==> src/rtl/bop_alert_ctrl.sv <==
// Alert controller for the buffer-overflow protection unit: edge-detects the
// detection flags, tracks load taint into JALR targets, and raises acked alerts.
module bop_alert_ctrl #(
  parameter int TAINT_WINDOW = 8,
  parameter int MAX_ALERTS   = 4,
  parameter int CNT_W        = 4
) (
  input  logic             clk_i,
  input  logic             rst_i,
  input  logic             en_i,
  input  logic             clear_i,
  input  logic             illegal_load_i,
  input  logic             lb_crash_i,
  input  logic             load_in_range_i,
  input  logic [6:0]       load_reg_i,
  input  logic             commit_valid_i,
  input  logic [31:0]      commit_pc_i,
  input  logic             commit_is_jalr_i,
  input  logic [4:0]       commit_rs1_i,
  input  logic [4:0]       commit_rd_i,
  output logic             alert_req_o,
  output logic [1:0]       alert_cause_o,
  output logic [31:0]      alert_pc_o,
  input  logic             alert_ack_i,
  output logic [CNT_W-1:0] alert_count_o,
  output logic             halt_o
);

  localparam int TW_W = $clog2(TAINT_WINDOW + 1);
  localparam int IL = 0;
  localparam int LB = 1;
  localparam int TJ = 2;

  typedef enum logic [1:0] {IDLE, RAISE, LOCKED} state_e;

  function automatic logic [CNT_W-1:0] sat_inc(input logic [CNT_W-1:0] v);
    return (v == {CNT_W{1'b1}}) ? v : v + CNT_W'(1);
  endfunction

  state_e           state_q, state_d;
  logic             il_q, lb_q;
  logic [2:0]       pend_q, pend_d, clr_mask, ev;
  logic [2:0][31:0] epc_q, epc_d;
  logic [4:0]       taint_reg_q, taint_reg_d;
  logic [TW_W-1:0]  taint_cnt_q, taint_cnt_d;
  logic             taint_vld_q, taint_vld_d;
  logic             req_q, req_d;
  logic [1:0]       cause_q, cause_d;
  logic [31:0]      pc_q, pc_d;
  logic [CNT_W-1:0] cnt_q, cnt_d, cnt_inc;
  logic             have_pend, taint_ok, tj_ev;
  logic [1:0]       pick_cause;
  logic [31:0]      pick_pc;
  logic [2:0]       pick_mask;

  // Event detection: rising edges of the sticky flags and tainted JALR commits
  assign taint_ok = load_in_range_i & (load_reg_i[6:5] == 2'b00) & (load_reg_i[4:0] != 5'd0);
  assign tj_ev    = en_i & commit_valid_i & commit_is_jalr_i & taint_vld_q &
                    (commit_rs1_i == taint_reg_q);
  assign ev[IL]   = en_i & illegal_load_i & ~il_q;
  assign ev[LB]   = en_i & lb_crash_i & ~lb_q;
  assign ev[TJ]   = tj_ev;

  assign cnt_inc   = sat_inc(cnt_q);
  assign have_pend = |pend_q;

  always_comb begin
    taint_reg_d = taint_reg_q;
    taint_cnt_d = taint_cnt_q;
    taint_vld_d = taint_vld_q;
    if (clear_i || !en_i) begin
      taint_vld_d = 1'b0;
    end else begin
      // The commit is judged against the old taint before a new one installs
      if (commit_valid_i && taint_vld_q) begin
        taint_cnt_d = taint_cnt_q - TW_W'(1);
        if (tj_ev || (taint_cnt_q == TW_W'(1)) ||
            (!commit_is_jalr_i && (commit_rd_i == taint_reg_q)))
          taint_vld_d = 1'b0;
      end
      if (taint_ok) begin
        taint_reg_d = load_reg_i[4:0];
        taint_cnt_d = TW_W'(TAINT_WINDOW);
        taint_vld_d = 1'b1;
      end
    end
  end

  always_comb begin
    pick_cause = 2'd0;
    pick_pc    = '0;
    pick_mask  = '0;
    if (pend_q[LB]) begin
      pick_cause = 2'd2;
      pick_pc    = epc_q[LB];
      pick_mask  = 3'b010;
    end else if (pend_q[IL]) begin
      pick_cause = 2'd1;
      pick_pc    = epc_q[IL];
      pick_mask  = 3'b001;
    end else if (pend_q[TJ]) begin
      pick_cause = 2'd3;
      pick_pc    = epc_q[TJ];
      pick_mask  = 3'b100;
    end
  end

  always_comb begin
    state_d  = state_q;
    req_d    = 1'b0;
    cause_d  = '0;
    pc_d     = '0;
    cnt_d    = cnt_q;
    clr_mask = '0;
    unique case (state_q)
      IDLE: begin
        if (have_pend) begin
          state_d  = RAISE;
          req_d    = 1'b1;
          cause_d  = pick_cause;
          pc_d     = pick_pc;
          clr_mask = pick_mask;
        end
      end
      RAISE: begin
        if (req_q) begin
          if (alert_ack_i) begin
            cnt_d = cnt_inc;
            if (cnt_inc == CNT_W'(MAX_ALERTS)) state_d = LOCKED;
            else if (!have_pend)               state_d = IDLE;
          end else begin
            req_d   = 1'b1;
            cause_d = cause_q;
            pc_d    = pc_q;
          end
        end else if (have_pend) begin
          // One-cycle gap after an ack, then the next pending cause goes out
          req_d    = 1'b1;
          cause_d  = pick_cause;
          pc_d     = pick_pc;
          clr_mask = pick_mask;
        end else begin
          state_d = IDLE;
        end
      end
      LOCKED:  state_d = LOCKED;
      default: state_d = IDLE;
    endcase
    if (clear_i) begin
      state_d = IDLE;
      req_d   = 1'b0;
      cause_d = '0;
      pc_d    = '0;
      cnt_d   = '0;
    end
  end

  // A cause already pending keeps its first PC unless it is being raised now
  always_comb begin
    pend_d = (pend_q & ~clr_mask) | ev;
    epc_d  = epc_q;
    for (int i = 0; i < 3; i++) begin
      if (ev[i] && (!pend_q[i] || clr_mask[i])) epc_d[i] = commit_pc_i;
    end
    if (clear_i) pend_d = '0;
  end

  always_ff @(posedge clk_i or posedge rst_i) begin
    if (rst_i) begin
      state_q     <= IDLE;
      il_q        <= 1'b0;
      lb_q        <= 1'b0;
      pend_q      <= '0;
      epc_q       <= '0;
      taint_reg_q <= '0;
      taint_cnt_q <= '0;
      taint_vld_q <= 1'b0;
      req_q       <= 1'b0;
      cause_q     <= '0;
      pc_q        <= '0;
      cnt_q       <= '0;
    end else begin
      state_q     <= state_d;
      il_q        <= illegal_load_i;
      lb_q        <= lb_crash_i;
      pend_q      <= pend_d;
      epc_q       <= epc_d;
      taint_reg_q <= taint_reg_d;
      taint_cnt_q <= taint_cnt_d;
      taint_vld_q <= taint_vld_d;
      req_q       <= req_d;
      cause_q     <= cause_d;
      pc_q        <= pc_d;
      cnt_q       <= cnt_d;
    end
  end

  assign alert_req_o   = req_q;
  assign alert_cause_o = cause_q;
  assign alert_pc_o    = pc_q;
  assign alert_count_o = cnt_q;
  assign halt_o        = (state_q == LOCKED);

endmodule

==> config.mk <==
export PLATFORM = ihp-sg13g2
export DESIGN_NAME = bop_alert_ctrl
export DESIGN_NICKNAME = d
export VERILOG_FILES = /design/src/rtl/bop_alert_ctrl.sv
export SDC_FILE = /design/constraint.sdc
export NUM_CORES = 1
export LEC_CHECK = 0
export ABC_AREA = 1
export ABC_CLOCK_PERIOD_IN_PS = 6800
export BUFFER_PORTS_ARGS = -buffer_cell sg13g2_buf_1
export CORE_UTILIZATION = 40
export DETAILED_ROUTE_END_ITERATION = 12
export GPL_TIMING_DRIVEN = 0
export PLACE_DENSITY_LB_ADDON = 0.1
export SLEW_MARGIN = 25
export SYNTH_ARGS = -nofsm -noshare
export SYNTH_HDL_FRONTEND = slang
export SYNTH_SLANG_ARGS = --single-unit
==> constraint.sdc <==
create_clock -name clk_i -period 6.8 [get_ports clk_i]
set_clock_uncertainty 0.1 [all_clocks]
set_input_delay 0.34 -clock clk_i [delete_from_list [all_inputs] [get_ports clk_i]]
set_output_delay 0.34 -clock clk_i [all_outputs]
set_load 0.03 [all_outputs]
==> ihp-sg13g2_excerpts/config.mk <==
# Excerpt of ihp-sg13g2/config.mk
# A value set with ?= is a default, which the design's own settings replace.
export DONT_USE_CELLS += \
sg13g2_lgcp_1 \
sg13g2_sighold \
sg13g2_slgcp_1 \
sg13g2_dfrbp_2
export IO_PLACER_V ?= Metal2
export IO_PLACER_H ?= Metal3
export CORE_MARGIN ?= 17.5
export PLACE_DENSITY ?= 0.65
export MIN_ROUTING_LAYER    ?= Metal2
export MAX_ROUTING_LAYER    ?= Metal5
==> ihp-sg13g2_excerpts/tech.lef <==
# Excerpt of ihp-sg13g2/lef/sg13g2_tech.lef
LAYER Metal2
  TYPE ROUTING ;
  DIRECTION VERTICAL ;
  PITCH 0.48 ;
  WIDTH 0.20 ;
END Metal2
LAYER Metal3
  TYPE ROUTING ;
  DIRECTION HORIZONTAL ;
  PITCH 0.42 ;
  WIDTH 0.20 ;
END Metal3
LAYER Metal4
  TYPE ROUTING ;
  DIRECTION VERTICAL ;
  PITCH 0.48 ;
  WIDTH 0.20 ;
END Metal4
LAYER Metal5
  TYPE ROUTING ;
  DIRECTION HORIZONTAL ;
  PITCH 0.42 ;
  WIDTH 0.20 ;
END Metal5
# Excerpt of ihp-sg13g2/lef/sg13g2_stdcell.lef
SITE CoreSite
  CLASS CORE ;
  SIZE 0.48 BY 3.78 ;
END CoreSite
==> ihp-sg13g2_excerpts/setRC.tcl <==
# Excerpt of ihp-sg13g2/setRC.tcl
# Resistance in kohm and capacitance in pF, per um of wire. Final timing uses extracted values instead.
set_layer_rc -layer Metal2 -resistance 2.53519E-03 -capacitance 1.69121E-04
set_layer_rc -layer Metal3 -resistance 1.54329E-03 -capacitance 1.82832E-04
set_layer_rc -layer Metal4 -resistance 6.31424E-04 -capacitance 1.66454E-04
set_layer_rc -layer Metal5 -resistance 6.84051E-04 -capacitance 8.57431E-05
set_wire_rc -signal -resistance 2.07259E-03 -capacitance 1.73072E-04
set_wire_rc -clock -resistance 2.48603E-03 -capacitance 1.44812E-04
==> ihp-sg13g2_excerpts/cells.lib <==
/* Excerpt of the cell library that the flow read, with its values unchanged. It holds, for a
   selection of cell families, the type with the most instances after synthesis. It also covers part
   of the worst setup path after layout. Delay tables are given for some arcs of that path, cut to
   the rows and columns near its slews and loads. Of an arc's conditions, only those that set its
   delay on the path are kept. Everything else is left out. */
/* ihp-sg13g2/lib/sg13g2_stdcell_typ_1p20V_25C.lib */
library (sg13g2_stdcell_typ_1p20V_25C) {
  delay_model : table_lookup;
  capacitive_load_unit (1,pf);
  leakage_power_unit : "1pW";
  time_unit : "1ns";
  voltage_unit : "1V";
  nom_temperature : 25;
  nom_voltage : 1.2;
  operating_conditions (sg13g2_stdcell_typ_1p20V_25C) {
    process : 1;
    temperature : 25;
    voltage : 1.2;
  }
  lu_table_template (TIMING_DELAY_7x7ds1) {
    variable_1 : input_net_transition;
    variable_2 : total_output_net_capacitance;
  }
  cell (sg13g2_a22oi_1) {
    area : 10.8486;
    cell_leakage_power : 138.865;
    pin (Y) {
      direction : "output";
      function : "!((A1*A2)+(B1*B2))";
    }
    pin (A1) {
      direction : "input";
      capacitance : 0.00310361;
      rise_capacitance : 0.00308057;
      fall_capacitance : 0.00312665;
    }
    pin (A2) {
      direction : "input";
      capacitance : 0.00309569;
      rise_capacitance : 0.00314706;
      fall_capacitance : 0.00304433;
    }
    pin (B1) {
      direction : "input";
      capacitance : 0.00303787;
      rise_capacitance : 0.00317505;
      fall_capacitance : 0.0029007;
    }
    pin (B2) {
      direction : "input";
      capacitance : 0.00301539;
      rise_capacitance : 0.00307879;
      fall_capacitance : 0.002952;
    }
  }
  cell (sg13g2_buf_1) {
    area : 7.2576;
    pin (X) {
      direction : "output";
      function : "A";
      timing () {
        related_pin : "A";
        timing_sense : positive_unate;
        timing_type : combinational;
        cell_rise (TIMING_DELAY_7x7ds1) {
          index_1 ("0.0186, 0.0966");
          index_2 ("0.039, 0.0648");
          values ( \
            "0.158891, 0.230819", \
            "0.192875, 0.26469" \
          );
        }
      }
    }
    pin (A) {
      direction : "input";
      capacitance : 0.00226339;
      rise_capacitance : 0.00229273;
      fall_capacitance : 0.00223405;
    }
  }
  cell (sg13g2_dfrbpq_1) {
    area : 48.9888;
    cell_leakage_power : 510.516;
    pin (Q) {
      direction : "output";
      function : "IQ";
      timing () {
        related_pin : "CLK";
        timing_sense : non_unate;
        timing_type : rising_edge;
        cell_rise (TIMING_DELAY_7x7ds1) {
          index_1 ("0.0186, 0.0966, 0.174");
          index_2 ("0.001, 0.0234, 0.039");
          values ( \
            "0.156312, 0.221556, 0.264872", \
            "0.193883, 0.259702, 0.303134", \
            "0.219552, 0.28525, 0.328671" \
          );
        }
      }
    }
    pin (CLK) {
      direction : "input";
      capacitance : 0.00276968;
      rise_capacitance : 0.00296935;
      fall_capacitance : 0.00253673;
    }
    pin (D) {
      direction : "input";
      capacitance : 0.00141962;
      rise_capacitance : 0.00140953;
      fall_capacitance : 0.00142972;
    }
    pin (RESET_B) {
      direction : "input";
      capacitance : 0.00508666;
      rise_capacitance : 0.00509659;
      fall_capacitance : 0.00507838;
    }
    ff (IQ,IQN) {
      clear : "RESET_B'";
      clocked_on : "CLK";
      next_state : "D";
    }
  }
  cell (sg13g2_inv_1) {
    area : 5.4432;
    cell_leakage_power : 63.0032;
    pin (Y) {
      direction : "output";
      function : "!(A)";
    }
    pin (A) {
      direction : "input";
      capacitance : 0.00286745;
      rise_capacitance : 0.0029192;
      fall_capacitance : 0.00281571;
    }
  }
  cell (sg13g2_inv_2) {
    area : 7.2576;
    pin (Y) {
      direction : "output";
      function : "!(A)";
      timing () {
        related_pin : "A";
        timing_sense : negative_unate;
        timing_type : combinational;
        cell_fall (TIMING_DELAY_7x7ds1) {
          index_1 ("0.174, 0.3294, 0.6408");
          index_2 ("0.001, 0.0468");
          values ( \
            "0.0429622, 0.15119", \
            "0.0539328, 0.201876", \
            "0.0687964, 0.27678" \
          );
        }
      }
    }
    pin (A) {
      direction : "input";
      capacitance : 0.00567488;
      rise_capacitance : 0.0057764;
      fall_capacitance : 0.00557335;
    }
  }
  cell (sg13g2_nand2_1) {
    area : 7.2576;
    cell_leakage_power : 81.2456;
    pin (Y) {
      direction : "output";
      function : "!(A*B)";
    }
    pin (A) {
      direction : "input";
      capacitance : 0.00288593;
      rise_capacitance : 0.00292764;
      fall_capacitance : 0.00284422;
    }
    pin (B) {
      direction : "input";
      capacitance : 0.00297812;
      rise_capacitance : 0.00309603;
      fall_capacitance : 0.0028602;
    }
  }
  cell (sg13g2_nand3_1) {
    area : 9.072;
    pin (Y) {
      direction : "output";
      function : "!(A*B*C)";
      timing () {
        related_pin : "A";
        timing_sense : negative_unate;
        timing_type : combinational;
        cell_rise (TIMING_DELAY_7x7ds1) {
          index_1 ("0.0186, 0.0966");
          index_2 ("0.001, 0.0234");
          values ( \
            "0.0256186, 0.0893872", \
            "0.0492942, 0.132368" \
          );
        }
      }
    }
    pin (A) {
      direction : "input";
      capacitance : 0.00287977;
      rise_capacitance : 0.00291574;
      fall_capacitance : 0.0028438;
    }
    pin (B) {
      direction : "input";
      capacitance : 0.00300949;
      rise_capacitance : 0.00311491;
      fall_capacitance : 0.00290407;
    }
    pin (C) {
      direction : "input";
      capacitance : 0.00297917;
      rise_capacitance : 0.00310025;
      fall_capacitance : 0.00285809;
    }
  }
  cell (sg13g2_o21ai_1) {
    area : 9.072;
    cell_leakage_power : 126.64;
    pin (Y) {
      direction : "output";
      function : "!((A1+A2)*B1)";
      timing () {
        related_pin : "B1";
        timing_sense : negative_unate;
        timing_type : combinational;
        when : "(!A1 * A2)";
        cell_rise (TIMING_DELAY_7x7ds1) {
          index_1 ("0.0186, 0.0966, 0.174");
          index_2 ("0.001, 0.0234, 0.039");
          values ( \
            "0.0262113, 0.103863, 0.156151", \
            "0.049992, 0.147256, 0.200681", \
            "0.0625123, 0.18345, 0.241251" \
          );
        }
      }
    }
    pin (A1) {
      direction : "input";
      capacitance : 0.00337155;
      rise_capacitance : 0.00346418;
      fall_capacitance : 0.00327892;
    }
    pin (A2) {
      direction : "input";
      capacitance : 0.0033406;
      rise_capacitance : 0.00352754;
      fall_capacitance : 0.00315366;
    }
    pin (B1) {
      direction : "input";
      capacitance : 0.00320963;
      rise_capacitance : 0.00329962;
      fall_capacitance : 0.00311964;
    }
  }
}
* The excerpt's cells in the synthesized netlist
Cells by type:
- o21ai_1 | number 179, total area 1623.9 um^2
- nand2_1 | number 158, total area 1146.7 um^2
- dfrbpq_1 | number 152, total area 7446.3 um^2
- inv_1 | number 120, total area 653.2 um^2
- a22oi_1 | number 33, total area 358.0 um^2
- buf_1 | number 25, total area 181.4 um^2
- nand3_1 | number 13, total area 117.9 um^2
- inv_2 | number 1, total area 7.3 um^2
- other types (16) | number 78, total area 820.1 um^2
- all cells | number 759, total area 12354.8 um^2

* Cell delays on the worst setup path of the routed design
Loads are pin plus wire capacitance. Wire resistance can move a delay away from a plain table lookup.
Launch: path type register to register, clock arrival at the launching flip-flop 0.3642 ns
Arc by arc:
- dfrbpq_1 | pins CLK->Q, edges rise->rise, input wire delay 0.0000 ns, input slew 0.0255 ns, load capacitance 0.0092 pF, arc delay 0.1835 ns, output arrival 0.5478 ns
- buf_8 | pins A->X, edges rise->rise, input wire delay 0.0000 ns, input slew 0.0470 ns, load capacitance 0.0178 pF, arc delay 0.0762 ns, output arrival 0.6241 ns
- buf_1 | pins A->X, edges rise->rise, input wire delay 0.0000 ns, input slew 0.0235 ns, load capacitance 0.0465 pF, arc delay 0.1813 ns, output arrival 0.8054 ns
- inv_2 | pins A->Y, edges rise->fall, input wire delay 0.0007 ns, input slew 0.1942 ns, load capacitance 0.0070 pF, arc delay 0.0593 ns, output arrival 0.8654 ns
- nand3_1 | pins A->Y, edges fall->rise, input wire delay 0.0000 ns, input slew 0.0426 ns, load capacitance 0.0032 pF, arc delay 0.0398 ns, output arrival 0.9052 ns
- buf_2 | pins A->X, edges rise->rise, input wire delay 0.0000 ns, input slew 0.0406 ns, load capacitance 0.0418 pF, arc delay 0.1291 ns, output arrival 1.0344 ns
- o21ai_1 | pins A1->Y, edges rise->fall, input wire delay 0.0002 ns, input slew 0.0940 ns, load capacitance 0.0102 pF, arc delay 0.1148 ns, output arrival 1.1494 ns
- nand3_1 | pins B->Y, edges fall->rise, input wire delay 0.0001 ns, input slew 0.0816 ns, load capacitance 0.0085 pF, arc delay 0.0772 ns, output arrival 1.2267 ns
- buf_4 | pins A->X, edges rise->rise, input wire delay 0.0001 ns, input slew 0.0598 ns, load capacitance 0.0192 pF, arc delay 0.1078 ns, output arrival 1.3346 ns
- buf_1 | pins A->X, edges rise->rise, input wire delay 0.0002 ns, input slew 0.0368 ns, load capacitance 0.0533 pF, arc delay 0.2056 ns, output arrival 1.5403 ns
- buf_4 | pins A->X, edges rise->rise, input wire delay 0.0016 ns, input slew 0.2215 ns, load capacitance 0.0170 pF, arc delay 0.1695 ns, output arrival 1.7113 ns
- buf_1 | pins A->X, edges rise->rise, input wire delay 0.0000 ns, input slew 0.0427 ns, load capacitance 0.0600 pF, arc delay 0.2272 ns, output arrival 1.9386 ns
- nand2_1 | pins A->Y, edges rise->fall, input wire delay 0.0007 ns, input slew 0.2485 ns, load capacitance 0.0051 pF, arc delay 0.1026 ns, output arrival 2.0419 ns
- o21ai_1 | pins B1->Y, edges fall->rise, input wire delay 0.0000 ns, input slew 0.0764 ns, load capacitance 0.0040 pF, arc delay 0.0562 ns, output arrival 2.0982 ns
End of the path: data arrival time 2.0982 ns, required time 6.9275 ns, slack 4.8293 ns

==> implementation parameters <==
Parameter                              Value

Placed design
  Buffers on Ports ... 98
  Post-placement worst setup slack ... 4.84 ns
  Dpl hpwl ... 20300 microns
  Placer's final routability congestion estimate ... roughly 0.53
  Placed cell count ... slightly above 900

Floorplan
  Floorplan die width ... 211 microns
  Initial core utilization ... 40.6%
  Floorplan Core Area ... 30500 sq um
  Tapcell count ... 0
  Full die area ... 44400 sq um
  Height of the die ... 211 microns
  Number of standard-cell rows in the floorplan ... 46
  Ports placed on the boundary ... 99

Finish
  Layout net count ... 1035
  Antenna Cells ... 0
  Fraction of final layout cells with drive strength greater than 1 ... 6.82%
  Non-filler cells in the finished layout ... 982
  Final core area utilization ... approximately half
  Synthesis-to-finish area growth ... 22.4%

Synth
  Gate Count Post-Synth ... 759
  Netlist area before placement ... roughly 12000 sq um
  Seq/Total Area, Yosys ... 60.3%
  Prevailing post-synth register cell ... sg13g2_dfrbpq_1
  Avg Cell Area, Syn ... between 15 and 20 sq um
  Count of state elements after synthesis ... 152
  Ys Warns ... 1
  Synth Net Count ... 818
  Distinct cell type count of the synthesized netlist ... 24

STA
  Final WS setup ... 4.83 ns
  Worst hold slack across all endpoints ... 0.0701 ns
  Number of endpoints with negative hold slack in the final report ... 0
  Pins over their fanout limit ... 1
  Final cycle utilization of the critical path ... 29.0%
  Final count of pins violating max slew ... 0
  Achievable frequency ... 507 MHz
  Unrepaired setup endpoints after global routing ... no
  Final Critical Period ... 1.97 ns
  Setup tns final ... 0 ns
  Transition time at the pin with the least slew margin ... 0.297 ns
  Worst slew margin ... 88.2%
  Setup violators final ... 0

Setup path
  Type of the worst setup path ... reg2reg
  Worst Setup Start Kind ... flip-flop
  Endpoint class of the critical path ... flip-flop
  Cell with the largest stage delay on the worst path ... sg13g2_buf_1
  Ordered cell list for the critical path ... buf_8 -> buf_1 -> inv_2 -> nand3_1 -> buf_2 -> o21ai_1 -> nand3_1 -> buf_4 -> buf_1 -> buf_4 -> buf_1 -> nand2_1 -> o21ai_1
  Stages on the worst setup path ... 13
  Cell occurring most often along the worst timing path ... sg13g2_buf_1
  Top cell family by delay on the critical path ... buffers and inverters
  Depth of the worst register-to-register path ... 13
  Data required time of the critical path ... 6.93 ns
  Critical path data arrival time ... 2.10 ns
  Highest net fanout along the worst path ... 8
  Worst path bufs/invs ... 8
  Max stage delay on crit path ... 0.23 ns

Global route
  Antenna violations before repair ... 0
  Total congestion overflow after global routing ... 0
  Pin count of the biggest net entering global routing ... 17
  Wire length of the first global-routing pass ... 42600 microns
  GRT Util Overall ... 8.36%
  Number of global-route vias before repair ... 6238

Pwr
  Maximum vdd drop ... 3.94 mV
  Static leakage ... around 1.0 uW
  Power Density ... ~170 nW/um^2

Routing
  DRT antenna net count ... 0
  Initial drt markers ... 246
  Via count of the routed design ... 5727
  Average vias per placed instance ... 5.83
  Average detailed-routed wire length per instance ... 27.6 microns
  DRT Wirelength ... 27100 microns
  DRC errors left ... 0
  Number of detailed-route iterations in the first pass ... 4

Clock tree
  Clock tree root buffer cell ... sg13g2_buf_8
  Sinks on the clock net ... 152
  Post_cts resized ... 0
  Clock transition at path regs ... about 0.03 ns
  CTS Buf Count ... 49
  Clk Latency, worst-skew pair ... 0.37 ns
  Clock tree from TritonCTS ... done
  Setup bufs post-CTS ... 0
  H-tree levels ... 5
  CTS max path bufs ... 3

Run
  Max Cap Viol ... 0

Outcome
  Run status ... complete, but fails checks
  Violated checks ... fanout limit

Worst hold path
  Hold Path Cell Cnt ... 3
  Class of the tightest hold or removal check ... in2reg
[Yosys cell counts, types with 3 or more instances]
library cell / n / area [sq um]
sg13g2_a21oi_1: 10 / 90.7
sg13g2_a22oi_1: 33 / 358
sg13g2_buf_1: 25 / 181
sg13g2_buf_2: 9 / 81.6
sg13g2_buf_4: 7 / 102
sg13g2_dfrbpq_1: 152 / 7450
sg13g2_inv_1: 120 / 653
sg13g2_nand2_1: 158 / 1150
sg13g2_nand2b_1: 5 / 45.4
sg13g2_nand3_1: 13 / 118
sg13g2_nand3b_1: 3 / 38.1
sg13g2_nor2_1: 18 / 131
sg13g2_nor3_1: 6 / 54.4
sg13g2_o21ai_1: 179 / 1620
sg13g2_xnor2_1: 8 / 116
[power by group]
group	internal, uW	switching [uW]
clock network	700	303
registers	1320	31.9
logic	55.8	91.7
[path summary, 6_finish.rpt]
path | slack [ns] | start | end
worst max-delay path | 4.83 | pend_q[1] | epc_q[90]
worst min-delay path | 0.07 | load_reg_i[0] | taint_reg_q[0]
worst max register to register | 4.83 | pend_q[1] | epc_q[90]
worst min register to register | 0.19 | epc_q[87] | epc_q[87]
max in group asynchronous | 5.75 | rst_i | epc_q[2]
min in group asynchronous | 0.40 | rst_i | epc_q[87]
[layer usage]
layer	track usage, %	vias up	share of wire (%)	wire length [microns]
Metal1	-	3031	-	-
Metal3	14.1	62	47	12800
Metal4	0.0699	0	1.1	293
Metal5	0	-	0	0
Metal2	19.9	2634	52	14000
[metrics by stage]
| stage | total power, uW | instance area [sq um] |
|---|---|---|
| final | 2500 | 15100 |
| after global routing | 2590 | 15100 |
| after CTS | 2520 | 15100 |
| after detailed placement | 1510 | 13500 |
| after global placement | 1500 | 13100 |
| after floorplan | 1460 | 12400 |
[worst reg2reg max path, stage by stage, from the launching register on]
cell             delay (ns)
sg13g2_dfrbpq_1        0.18
sg13g2_buf_8           0.08
sg13g2_buf_1           0.18
sg13g2_inv_2           0.06
sg13g2_nand3_1         0.04
sg13g2_buf_2           0.13
sg13g2_o21ai_1         0.12
sg13g2_nand3_1         0.08
sg13g2_buf_4           0.11
sg13g2_buf_1           0.21
sg13g2_buf_4           0.17
sg13g2_buf_1           0.23
sg13g2_nand2_1         0.10
sg13g2_o21ai_1         0.06
[flip-flops by register name, summed over array words and instances (netlist names)]
register,cells
alert_cause_o,2
alert_count_o,4
alert_pc_o,32
alert_req_o,1
epc_q,96
il_q,1
lb_q,1
pend_q,3
state_q,2
taint_cnt_q,4
taint_reg_q,5
taint_vld_q,1
[cell usage in the layout, fill, tap and decap left out]
cell type and count:
sg13g2_nand4_1 2, sg13g2_and2_1 1, sg13g2_nor3_1 6, sg13g2_a22oi_1 33, sg13g2_buf_16 16, sg13g2_nor2_1 18
sg13g2_nand3_1 13, sg13g2_dfrbpq_1 152, sg13g2_buf_4 7, sg13g2_nor2b_1 2, sg13g2_mux2_1 2, sg13g2_xnor2_1 8
sg13g2_a21o_1 1, sg13g2_a21oi_1 10, sg13g2_nand3b_1 3, sg13g2_inv_1 128, sg13g2_nand2_1 158, sg13g2_o21ai_1 179
sg13g2_xor2_1 2, sg13g2_dlygate4sd3_1 2, sg13g2_nor4_1 1, sg13g2_nand2b_1 5, sg13g2_buf_2 9, sg13g2_inv_2 1
sg13g2_buf_1 189, sg13g2_buf_8 34
[repair_timing]
item,4_1_cts,5_1_grt
endpoints found under the setup margin,0,0
endpoints found under the hold margin,2,0
hold buffers,2,0
[cells by family after synthesis]
group                  synth area share (%)
AND/OR/NAND/NOR                        12.9
flip-flops                             60.3
buffers and inverters                  8.49
multiplexers                          0.294
XOR/XNOR                               1.17
AO/OA/AOI/OAI                          16.9
[final cells by class]
| type | count | area (sq um) |
|---|---|---|
| fillers | 1802 | 15300 |
| plain buffers | 42 | 388 |
| repair buffers | 166 | 1220 |
| flip-flops and latches | 152 | 7450 |
| clock buffers | 49 | 1500 |
| inverters | 121 | 660 |
| multi-input cells | 444 | 3860 |
| clock inverters | 8 | 43.5 |
No activity file was read; power rests on OpenSTA's default activity.
